### config.mk
export PLATFORM = ihp-sg13g2
export DESIGN_NAME = uart_tx_cfg
export DESIGN_NICKNAME = d
export VERILOG_FILES = /design/src/rtl/uart_pkg.sv /design/src/rtl/uart_bit_timer.sv /design/src/rtl/uart_tx_cfg.sv
export SDC_FILE = /design/constraint.sdc
export NUM_CORES = 1
export LEC_CHECK = 0
export ABC_AREA = 1
export BUFFER_PORTS_ARGS = -buffer_cell sg13g2_buf_2
export CORE_MARGIN = 17
export CORE_UTILIZATION = 52
export DETAILED_ROUTE_END_ITERATION = 10
export MAX_ROUTING_LAYER = Metal4
export PLACE_DENSITY_LB_ADDON = 0.1
export SYNTH_ARGS = -nofsm -noshare
export SYNTH_HDL_FRONTEND = slang
export SYNTH_HIERARCHICAL = 1
export SYNTH_SLANG_ARGS = --single-unit
export TNS_END_PERCENT = 1
### constraint.sdc
create_clock -name i_clk -period 1.3 [get_ports i_clk]
set_clock_uncertainty 0.05 [all_clocks]
set_input_delay 0.26 -clock i_clk [delete_from_list [all_inputs] [get_ports i_clk]]
set_output_delay 0.26 -clock i_clk [all_outputs]
set_load 0.01 [all_outputs]
### src/rtl/uart_pkg.sv
// Shared types and constants for the configurable UART transmitter.
package uart_pkg;

  typedef enum logic [2:0] {
    ST_IDLE   = 3'd0,
    ST_START  = 3'd1,
    ST_DATA   = 3'd2,
    ST_PARITY = 3'd3,
    ST_STOP   = 3'd4
  } tx_state_t;

  localparam logic [1:0] PAR_NONE = 2'b00;
  localparam logic [1:0] PAR_EVEN = 2'b01;
  localparam logic [1:0] PAR_ODD  = 2'b10;

  // Counter widths never collapse to zero bits, even for tiny ranges.
  function automatic int clog2_min1(input int n);
    return (n <= 2) ? 1 : $clog2(n);
  endfunction

endpackage

### src/rtl/uart_bit_timer.sv
// Oversample tick counter; strobes o_bit_end on the last tick of each bit period.
module uart_bit_timer
  import uart_pkg::*;
#(
  parameter int OVERSAMPLE = 16
) (
  input  logic i_clk,
  input  logic i_reset,
  input  logic i_clear,
  input  logic i_tick,
  output logic o_bit_end
);

  localparam int CW = clog2_min1(OVERSAMPLE);
  localparam logic [CW-1:0] LAST_CNT = CW'(OVERSAMPLE - 1);

  logic [CW-1:0] cnt;

  assign o_bit_end = i_tick && !i_clear && (cnt == LAST_CNT);

  always_ff @(posedge i_clk) begin
    if (i_reset || i_clear) begin
      cnt <= '0;
    end else if (i_tick) begin
      cnt <= (cnt == LAST_CNT) ? '0 : cnt + 1'b1;
    end
  end

endmodule

### src/rtl/uart_tx_cfg.sv
// UART transmitter: DATA_BITS payload LSB first, optional even/odd parity, 1 or 2 stop bits.
//
// state     | meaning
// ----------+--------------------------------------------------
// ST_IDLE   | line high, o_tx_ready=1, waiting for i_tx_start
// ST_START  | driving the start bit (0)
// ST_DATA   | shifting payload bits out, LSB first
// ST_PARITY | driving the latched parity bit
// ST_STOP   | driving one or two stop bits (1)
module uart_tx_cfg
  import uart_pkg::*;
#(
  parameter int DATA_BITS  = 8,
  parameter int OVERSAMPLE = 16
) (
  input  logic                 i_clk,
  input  logic                 i_reset,
  input  logic                 i_tick,
  input  logic                 i_tx_start,
  input  logic [DATA_BITS-1:0] i_data,
  input  logic [1:0]           i_parity_mode,
  input  logic                 i_two_stop,
  output logic                 o_tx_ready,
  output logic                 o_tx_done,
  output logic                 o_tx
);

  localparam int BW = clog2_min1(DATA_BITS);
  localparam logic [BW-1:0] LAST_BIT = BW'(DATA_BITS - 1);

  tx_state_t            state;
  logic [DATA_BITS-1:0] shreg;
  logic [BW-1:0]        bit_cnt;
  logic                 stop_cnt;
  logic                 par_bit;
  logic                 par_en;
  logic                 two_stop;
  logic                 tx_r;
  logic                 done_r;
  logic                 bit_end;

  uart_bit_timer #(.OVERSAMPLE(OVERSAMPLE)) u_bit_timer (
    .i_clk     (i_clk),
    .i_reset   (i_reset),
    .i_clear   (state == ST_IDLE),
    .i_tick    (i_tick),
    .o_bit_end (bit_end)
  );

  assign o_tx_ready = (state == ST_IDLE);
  assign o_tx_done  = done_r;
  assign o_tx       = tx_r;

  always_ff @(posedge i_clk) begin
    if (i_reset) begin
      state    <= ST_IDLE;
      shreg    <= '0;
      bit_cnt  <= '0;
      stop_cnt <= 1'b0;
      par_bit  <= 1'b0;
      par_en   <= 1'b0;
      two_stop <= 1'b0;
      tx_r     <= 1'b1;
      done_r   <= 1'b0;
    end else begin
      done_r <= 1'b0;
      case (state)
        ST_IDLE: begin
          tx_r <= 1'b1;
          if (i_tx_start) begin
            state    <= ST_START;
            tx_r     <= 1'b0;
            shreg    <= i_data;
            bit_cnt  <= '0;
            stop_cnt <= 1'b0;
            two_stop <= i_two_stop;
            par_en   <= (i_parity_mode == PAR_EVEN) || (i_parity_mode == PAR_ODD);
            par_bit  <= (i_parity_mode == PAR_ODD) ? ~^i_data : ^i_data;
          end
        end
        ST_START: begin
          if (bit_end) begin
            state <= ST_DATA;
            tx_r  <= shreg[0];
          end
        end
        ST_DATA: begin
          if (bit_end) begin
            shreg <= shreg >> 1;
            if (bit_cnt == LAST_BIT) begin
              bit_cnt <= '0;
              state   <= par_en ? ST_PARITY : ST_STOP;
              tx_r    <= par_en ? par_bit : 1'b1;
            end else begin
              bit_cnt <= bit_cnt + 1'b1;
              tx_r    <= shreg[1];
            end
          end
        end
        ST_PARITY: begin
          if (bit_end) begin
            state <= ST_STOP;
            tx_r  <= 1'b1;
          end
        end
        ST_STOP: begin
          tx_r <= 1'b1;
          if (bit_end) begin
            if (stop_cnt == two_stop) begin
              state    <= ST_IDLE;
              stop_cnt <= 1'b0;
              done_r   <= 1'b1;
            end else begin
              stop_cnt <= 1'b1;
            end
          end
        end
        default: begin
          state <= ST_IDLE;
          tx_r  <= 1'b1;
        end
      endcase
    end
  end

endmodule

Word level (Yosys, flattened, before mapping)
Index checks and enable logic that the tools add are counted. Widths: inputs -> output; s select.

Equality and inequality tests: 16. Reductions and logical operators: 16. Mux-type cells: 30. Add/sub/neg operators: 2. Bitwise operators: 2.

Operator list (number): $mux 3 (11); $mux 8 (2); $pmux 8 s2 (1); $pmux 3 s5 (1); $ne 2x2->1 const B (7); $mux 1 (11); $reduce_and 3->1 (3); $reduce_xnor 8->1 (1); $reduce_xor 8->1 (1); $reduce_and 7->1 (1); $eq 3x2->1 const B (2); $eq 3x3->1 const B (2); $pmux 3 s2 (1); $add 4x1->4 const B (1); $eq 4x4->1 const B (1); $mux 4 (1); $pmux 1 s4 (1); $reduce_bool 2->1 (2); $add 3x1->3 const B (1); $eq 3x1->1 const B (1); $logic_not 3->1 (1); $reduce_or 3->1 (1); $eq 2x1->1 const B (1); $eq 2x2->1 const B (1); 7 further kinds (10).

Output and inout port bits: 3. Register bits: 24. Bits of input ports: 15. Logic and storage cells: 76.

Logic depth before layout (Yosys ltp)
Gate-level depths: netlist of run 1.

Depth in word-level cells: 6. Mapped depth: 11. Mapped depth without buffers: 11.

Cells and area by module
Netlist of run 1, hierarchy kept.

Modules (own cells, without submodules): uart_tx_cfg (area each 2115.6 µm², cells an instance 147, instances 1, seq. area each 979.8 µm²); uart_bit_timer (area each 361.1 µm², cells an instance 23, instances 1, seq. area each 196.0 µm²).

Worst setup path before layout of run 1
Ideal clock, no wire load.

Kind: input to register. Start point: in i_tick. End point: reg state[0]. Stages on the path: 11. Data required time: 1.129 ns. Buffers on the path: 0. Arrival: 1.113 ns. Library setup time: 0.121 ns. Slack: 0.016 ns. Cells stage by stage: nand2_2 nor2b_2 nand3_1 nor2_1 inv_1 nand3_1 nand3_1 nor2_2 inv_1 nor3_1 nor2_1.

Word-level cells in the longest chain between the ends: 4. Elaborated cells between the ends (all ways): 7.

Ends and longest elaborated chain: start, declared (RTL line uart_tx_cfg.sv:18) `input logic i_tick,`; $logic_and 1x1->1 (*) (2 in series) (RTL line uart_bit_timer.sv:19) `assign o_bit_end = i_tick && !i_clear && (cnt == LAST_CNT);`; net bit_end (RTL line uart_tx_cfg.sv:40) `logic bit_end;`; $ne 2x2->1 (no source line); $reduce_and 7->1 (no source line) (*); end signal, assigned (RTL line uart_tx_cfg.sv:92) `state <= par_en ? ST_PARITY : ST_STOP;`; end, declared (RTL line uart_tx_cfg.sv:31) `tx_state_t state;`.

Mark *: on every way through the listed nets, which the timed path passes. The rest lies on a longest branch. A chain may end at the register's enable or synchronous reset.

Worst setup path after layout of run 1
Start point: reg state[0]. End point: reg bit_cnt[1].

Word-level cells in the longest chain between the ends: 6. Elaborated cells between the ends (all ways): 10.

Ends and longest elaborated chain: $logic_not 3->1 (RTL line uart_tx_cfg.sv:45, uart_tx_cfg.sv:67); $logic_not 1->1 (RTL line uart_bit_timer.sv:19); $logic_and 1x1->1 (2 in series) (RTL line uart_bit_timer.sv:19); $ne 2x2->1 (no source line); $reduce_and 3->1 (no source line); end signal, assigned (RTL line uart_tx_cfg.sv:95) `bit_cnt <= bit_cnt + 1'b1;`; end, declared (RTL line uart_tx_cfg.sv:33) `logic [BW-1:0] bit_cnt;`.

Parallel ways exist; a longest one is shown, timed or not.

==> metrics.cfg, run 1 <==
[run_status]
status=complete, no violations

[logic_synthesis]
ys_warn_count=4
synth_area_um2=2480
synth-compound-area-share=0.155
synthTopCellsByArea=dfrbpq_1 47%, a21oi_1 9.5%, o21ai_1 5.5%
synth.area.mux_share=0
synth_comb_area_leader=simple AND/OR/NAND/NOR gates
avgSynthCellArea_um2=14.6
synth_top_area_cell=dfrbpq_1
ys_seq_area_frac=0.475
synth-xor-area-share=0.0469
synth_cells=170
synth_seq_cells=24
netlist.area_leader.share=0.475
synth_cell_types=24
yosys.area_share.simple=0.259

[power]
p_leak_uw=0.100
peakVddDrop_mv=11.6
cellPowerDensity_nw_per_um2=817

[sta]
slew_viol_final=0
worst_slack_ns=0.0887
rsz0062_at_grt=true
slew_headroom=0.908
finalCriticalPeriod_ns=1.21
max_freq_mhz=826
fin_crit_sh=0.932
setup_viol=0
tightest_slew_ns=0.231
drv_fanout=0
whs_ns=0.209
hold_viol_final=0

[clock_tree]
cts_tree=built
cts_buffers=5
cts.clk_slew.worst_paths_ns=0.07
cts_root_buffer=buf_2
cts.htree.levels=2
clk_path_buf_depth=2
cts_hold_buffers=0
clk_latency_ns=0.21
cts_sinks=24

[setup_path]
cp_max_fo=6
worstPathCellList=inv_2 > nand2_2 > nor2_2 > buf_1 > nand2_2 > nand2_2 > buf_2 > a21oi_1 > nor3_2
crit_top_cell=nand2_2
cp.required_ns=1.34
startpoint_type=flip-flop
critical_path_class=flip-flop to flip-flop
cpMaxStageDelayCell=dfrbpq_2
crit_arrival_ns=1.25
slowest_delay_ns=0.22
end_kind=flip-flop

[placement]
pre_cts_ws_ns=-0.0266
port_buffers=17
gp_congestion=0.625
place_hpwl_um=3490

[floorplanning]
start_util=0.561
design.die.area_um2=10600
core_um2=4410
die_y_um=103
die_width_um=103
ios=18
nWellTaps=0
std_cell_rows=17

[detailed_routing]
wire_per_inst_um=18.9
route.detailed.drc=0
drt_wl_total_um=4370
vias=1227
antenna_left=0
drt_first_iter_violations=74
drt_first_pass_iters=4
viasPerCell=5.31

[min_path]
hold_class=input port to flip-flop

[finish]
syn_to_final_growth_pct=21.5
multi_input_area_um2=1180
fillers=231
n_antenna_cell=0
register_area_um2=1180
layout_common_cells=26 x a21oi_1, 26 x buf_2, 24 x tiehi
final_nets=248
drive_above_1_share=0.229

[global_routing]
overflow=0
antenna_found_initial=0
groute.usage.overall=0.0865
grt_max_degree=9
grt_pass1_vias=1247
grt_pass1_wl_um=7340

[job]
maxCapViolCount=0

[power breakdown]
group,internal (uW),switching [uW],total (uW)
sequential,1230,80.3,1310
clock,77.3,159,236
combinational,375,534,909
total,1680,773,2460
[per-layer routing]
metal	up-vias	wire, um	GRT usage
Metal1	668	-	-
Metal2	526	2430	0.172
Metal3	33	1740	0.0856
Metal4	0	197	0.00229
Metal5	-	0	-
[final timing paths]
kind | to | cells after the start | start | slack [ns]
hold / removal | two_stop$_SDFFE_PP0P_ | 3 | i_two_stop | 0.21
hold reg to reg | two_stop$_SDFFE_PP0P_ | 2 | two_stop$_SDFFE_PP0P_ | 0.26
setup / recovery | bit_cnt[1]$_SDFFE_PP0P_ | 9 | state[0]$_SDFFE_PP0P_ | 0.09
setup reg to reg | bit_cnt[1]$_SDFFE_PP0P_ | 9 | state[0]$_SDFFE_PP0P_ | 0.09
[metrics by stage]
step                       util  instances  power (uW)  area, um^2  setup TNS (ns)
final                     0.682        231        2460        3010               0
after global routing      0.682        231        2630        3010         -0.0938
after CTS                 0.663        226        2350        2920               0
after detailed placement  0.653        221        2130        2880         -0.0532
after global placement    0.653        221        2080        2880               0
after floorplan               -        192        1880        2640               0
[worst max-delay path: cells and delay by family, from the launching register on]
kind	cells	cell delay [ns]
AO/OA/AOI/OAI	1	0.08
buffers and inverters	3	0.25
flip-flops	1	0.22
AND/OR/NAND/NOR	5	0.49
[cell type report]
| cell class | count | area share |
|---|---|---|
| Tie cell | 24 | 0.0579 |
| Timing Repair Buffer | 37 | 0.107 |
| Clock buffer | 5 | 0.0151 |
| Inverter | 18 | 0.0362 |
| Multi-Input combinational cell | 123 | 0.391 |
| Sequential cell | 24 | 0.393 |
[cells in the mapped netlist]
cell,n
inv_4,1
nand2_1,18
inv_1,15
o21ai_1,15
nor2b_1,10
nand2b_1,5
nand3_1,6
a21oi_1,26
a22oi_1,1
xor2_1,3
nor3_1,7
nor2b_2,2
nor2_2,2
buf_2,1
inv_2,2
nor3_2,1
buf_1,1
nand2_2,7
buf_8,1
xnor2_1,5
tiehi,2
nor2_1,14
nand2b_2,1
dfrbpq_1,24
[logic make-up (layout without fill, tap and decap cells)]
kind of cell,after synthesis,count (layout)
and+or+nand+nor,73,73
AOI/OAI and AO/OA,42,42
DFF,24,24
buffers and inverters,21,60
xor gates and xnor gates,8,8
other,2,24
[registers in the layout, indices dropped and copies added (netlist names)]
signal	count
par_bit	1
two_stop	1
par_en	1
o_tx_done	1
u_bit_timer/cnt	4
shreg	8
o_tx	1
bit_cnt	3
stop_cnt	1
state	3
[timing repair]
item	CTS	global route
endpoints found under the setup margin	0	12
gates resized for setup	0	12
setup buffers	0	5
(Power assumes the default switching activity.)
==> run 2: changes to the inputs <==
--- a/config.mk
+++ b/config.mk
@@ -12,6 +12,7 @@
 export DETAILED_ROUTE_END_ITERATION = 10
 export MAX_ROUTING_LAYER = Metal4
 export PLACE_DENSITY_LB_ADDON = 0.1
+export REMOVE_ABC_BUFFERS = 1
 export SYNTH_ARGS = -nofsm -noshare
 export SYNTH_HDL_FRONTEND = slang
 export SYNTH_HIERARCHICAL = 1
==> metrics.cfg, run 2 (synthesis gave the netlist of run 1 again) <==
[sta]
slew_viol_final=0
drv_fanout=0
rsz0062_at_grt=true
setup_viol=0
max_freq_mhz=826
finalCriticalPeriod_ns=1.21
tightest_slew_ns=0.189
hold_viol_final=0
slew_headroom=0.925
fin_crit_sh=0.931

[global_routing]
antenna_found_initial=0
grt_max_degree=9
overflow=0
grt_pass1_wl_um=6930
grt_pass1_vias=1243
groute.usage.overall=0.0821

[setup_path]
crit_arrival_ns=1.25
crit_top_cell=nor2_2
startpoint_type=flip-flop
path_buf_inv=3
crit_family=simple AND/OR/NAND/NOR gates
cp.required_ns=1.34
end_kind=flip-flop
worstPathCellList=inv_4 > nand2_2 > nor2_2 > buf_1 > nand2b_1 > nand3_1 > nor2_2 > inv_2 > nor3_2 > nor2_2
critical_path_class=flip-flop to flip-flop
slowest_delay_ns=0.24
cpMaxStageDelayCell=dfrbpq_1
cp_max_fo=4

[detailed_routing]
drt_wl_total_um=4150
drt_first_pass_iters=4
metal2_length_um=2330
vias=1198
drt_first_iter_violations=118
wire_per_inst_um=18.2
route.detailed.drc=0
antenna_left=0
viasPerCell=5.25
wl_metal3_um=1620
wl_metal4_um=213

[finish]
largest_reg_flops=8
final_nets=245
drive_above_1_share=0.215
fin_cells=228
largestRegisters=shreg x8, u_bit_timer/cnt x4
n_antenna_cell=0
layout_common_cells=26 x a21oi_1, 24 x tiehi, 24 x buf_2
regMostFlops=shreg
syn_to_final_growth_pct=20.2
post-route-util=0.675
final_common_cell=a21oi_1

[job]
maxCapViolCount=0

[power]
cellPowerDensity_nw_per_um2=810
p_leak_uw=0.104
p_int_uw=1670
pwr-share-comb=0.364
switching_share=0.305
clockPowerShare=0.093
seqPwrFrac=0.544
p_sw_uw=736
peakVddDrop_mv=6.54

[clock_tree]
cts.htree.levels=2
cts_tree=built
cts_root_buffer=buf_2
cts.clk_slew.worst_paths_ns=0.07
clk_latency_ns=0.20
cts_sinks=24
cts_hold_buffers=0
clk_path_buf_depth=2
cts_buffers=5

[floorplanning]
core_um2=4410
start_util=0.561
ios=18
design.die.area_um2=10600
nWellTaps=0
die_y_um=103
die_width_um=103
std_cell_rows=17

[placement]
place_hpwl_um=3350
gp_congestion=0.586
port_buffers=17
post-place-cells=216

[run_status]
status=complete, no violations

[min_path]
hold_class=input port to flip-flop

## run 2: cell type report
cell class,count,area (um^2)
clock buffers,5,45.4
fillers,223,1430
inverters,18,111
multi-input cells,123,1150
flip-flops and latches,24,1180
tie cells,24,174
repair buffers,34,314
## run 2: what timing repair did
| item | in CTS | in global routing |
|---|---|---|
| gates resized for setup | 0 | 7 |
| endpoints found under the hold margin | 0 | 0 |
| setup endpoints to repair | 0 | 8 |
| setup buffers | 0 | 7 |
## run 2: path summary, 6_finish.rpt
check                                                  endpoint               startpoint  slack (ns)  depth (start not counted)
worst min-delay path            u_bit_timer/cnt[0]$_SDFFE_PP0P_                   i_tick        0.20                          3
worst min register to register          bit_cnt[2]$_SDFFE_PP0P_  bit_cnt[2]$_SDFFE_PP0P_        0.25                          2
worst max-delay path                      state[0]$_SDFFE_PP0P_    state[1]$_SDFFE_PP0P_        0.09                         10
worst max register to register            state[0]$_SDFFE_PP0P_    state[1]$_SDFFE_PP0P_        0.09                         10
## run 2: stage by stage
stage / hold WS [ns] / TNS, ns / setup slack, ns / power, uW / area [um^2]
final: 0.201 / 0 / 0.0897 / 2410 / 2980
after global routing: 0.173 / -0.0849 / -0.0484 / 2570 / 2980
after CTS: 0.190 / 0 / 0.0651 / 2350 / 2900
after detailed placement: 0.232 / -0.0494 / -0.0346 / 2130 / 2860
after global placement: 0.229 / -0.00991 / -0.00991 / 2100 / 2860
after floorplan: 0.214 / 0 / 0.0159 / 1850 / 2600
## run 2: worst reg2reg max path, stage delays in order (launching register included)
cell and delay, ns:
dfrbpq_1 0.24, inv_4 0.06, nand2_2 0.05, nor2_2 0.05
buf_1 0.12, nand2b_1 0.08, nand3_1 0.14, nor2_2 0.12
inv_2 0.05, nor3_2 0.11, nor2_2 0.04
## run 2: metal layers
layer	track usage	vias up	part of all wire
Metal1	-	663	-
Metal2	0.158	498	0.56
Metal3	0.0829	37	0.39
Metal4	0.00503	0	0.051
Metal5	-	-	0
## run 2: power groups by stage
stage	logic [uW]	clock network [uW]	registers, uW
2_1_floorplan	542	0	1310
3_3_place_gp	774	0	1320
3_5_place_dp	802	0	1330
4_1_cts	805	234	1310
5_1_grt	988	264	1320
6_report	876	224	1310
==> run 3: changes to the inputs <==
--- a/config.mk
+++ b/config.mk
@@ -12,6 +12,7 @@
 export DETAILED_ROUTE_END_ITERATION = 10
 export MAX_ROUTING_LAYER = Metal4
 export PLACE_DENSITY_LB_ADDON = 0.1
+export RECOVER_POWER = 25
 export REMOVE_ABC_BUFFERS = 1
 export SYNTH_ARGS = -nofsm -noshare
 export SYNTH_HDL_FRONTEND = slang
==> metrics.cfg, run 3 (synthesis gave the netlist of run 1 again) <==
[run_status]
status=complete, no violations

[floorplanning]
die_y_um=103
die_width_um=103
ios=18
nWellTaps=0
design.die.area_um2=10600
start_util=0.561
core_um2=4410
std_cell_rows=17

[finish]
register_area_um2=1180
largestRegisters=shreg x8, u_bit_timer/cnt x4
regMostFlops=shreg
final_common_cell=a21oi_1
multi_input_area_um2=1150
final_nets=245
largest_reg_flops=8
syn_to_final_growth_pct=20.1
fin_cells=228
drive_above_1_share=0.206
fillers=224
n_antenna_cell=0
layout_common_cells=26 x a21oi_1, 24 x tiehi, 22 x dfrbpq_1, 22 x buf_2, 18 x nand2_1
post-route-util=0.674

[clock_tree]
cts_sinks=24
clk_latency_ns=0.20
cts_hold_buffers=0
cts.clk_slew.worst_paths_ns=0.07
cts_tree=built
cts.htree.levels=2
cts_buffers=5
clk_path_buf_depth=2
cts_root_buffer=buf_2

[global_routing]
groute.usage.overall=0.0821
overflow=0
grt_max_degree=9
grt_pass1_wl_um=6930
antenna_found_initial=0
grt_pass1_vias=1243

[setup_path]
end_kind=flip-flop
critical_path_class=flip-flop to flip-flop
cp.required_ns=1.34
cp_max_fo=4
crit_arrival_ns=1.25
startpoint_type=flip-flop

[power]
pwr-share-comb=0.363
switching_share=0.305
peakVddDrop_mv=6.54
clockPowerShare=0.093
p_sw_uw=735
seqPwrFrac=0.544
total_power_uw=2410
p_leak_uw=0.104
cellPowerDensity_nw_per_um2=810
p_int_uw=1670

[sta]
whs_ns=0.201
fin_crit_sh=0.931
finalCriticalPeriod_ns=1.21
worst_slack_ns=0.0900
slew_viol_final=0
tightest_slew_ns=0.189
slew_headroom=0.925
max_freq_mhz=826
setup_viol=0
hold_viol_final=0
rsz0062_at_grt=true
drv_fanout=0

[detailed_routing]
vias=1199
drt_first_pass_iters=4
viasPerCell=5.26
route.detailed.drc=0
antenna_left=0
wire_per_inst_um=18.2
drt_wl_total_um=4150
drt_first_iter_violations=118

[placement]
port_buffers=17
gp_congestion=0.586
post-place-cells=216
pre_cts_ws_ns=-0.0346
place_hpwl_um=3350

[job]
maxCapViolCount=0

[min_path]
hold_class=input port to flip-flop

run 3: cell types whose count changed in the layout (fill, tap and decap cells not counted):
cell	delta
buf_1	+2
buf_2	-2
run 3: per-stage QoR:
step / instance area, um^2 / TNS (ns)
final: 2970 / 0
after global routing: 2970 / -0.0849
after CTS: 2900 / 0
after detailed placement: 2860 / -0.0494
after global placement: 2860 / -0.00991
after floorplan: 2600 / 0
run 3: layout make-up:
cell class / count / area share
inverters: 18 / 0.0372
flip-flops and latches: 24 / 0.397
tie cells: 24 / 0.0586
multi-input cells: 123 / 0.388
repair buffers: 34 / 0.104
clock buffers: 5 / 0.0153
run 3: worst paths after layout:
| path | depth (start not counted) | from | to | slack, ns |
|---|---|---|---|---|
| setup / recovery | 10 | state[1]$_SDFFE_PP0P_ | state[0]$_SDFFE_PP0P_ | 0.09 |
| hold / removal | 3 | i_tick | u_bit_timer/cnt[0]$_SDFFE_PP0P_ | 0.20 |
| setup reg to reg | 10 | state[1]$_SDFFE_PP0P_ | state[0]$_SDFFE_PP0P_ | 0.09 |
| hold reg to reg | 2 | bit_cnt[2]$_SDFFE_PP0P_ | bit_cnt[2]$_SDFFE_PP0P_ | 0.25 |
run 3: repair_timing:
item | CTS | global route
setup endpoints to repair | 0 | 8
setup buffers | 0 | 7
resized for setup | 0 | 7
run 3: routing by layer:
| metal | up-vias | GRT usage | wire [um] |
|---|---|---|---|
| Metal5 | - | - | 0 |
| Metal1 | 663 | - | - |
| Metal4 | 0 | 0.00503 | 213 |
| Metal2 | 499 | 0.158 | 2320 |
| Metal3 | 37 | 0.0829 | 1620 |
run 3: power by group through the flow:
stage          clock (uW)  sequential, uW  combinational [uW]
3_5_place_dp            0            1330                 802
3_3_place_gp            0            1320                 774
2_1_floorplan           0            1310                 542
4_1_cts               234            1310                 805
5_1_grt               264            1320                 985
6_report              224            1310                 873
run 3: critical path, cell delays in order, from the launching register on:
cell and delay, ns:
dfrbpq_1 0.24, inv_4 0.06, nand2_2 0.05, nor2_2 0.05, buf_1 0.12, nand2b_1 0.08
nand3_1 0.14, nor2_2 0.12, inv_2 0.05, nor3_2 0.11, nor2_2 0.04
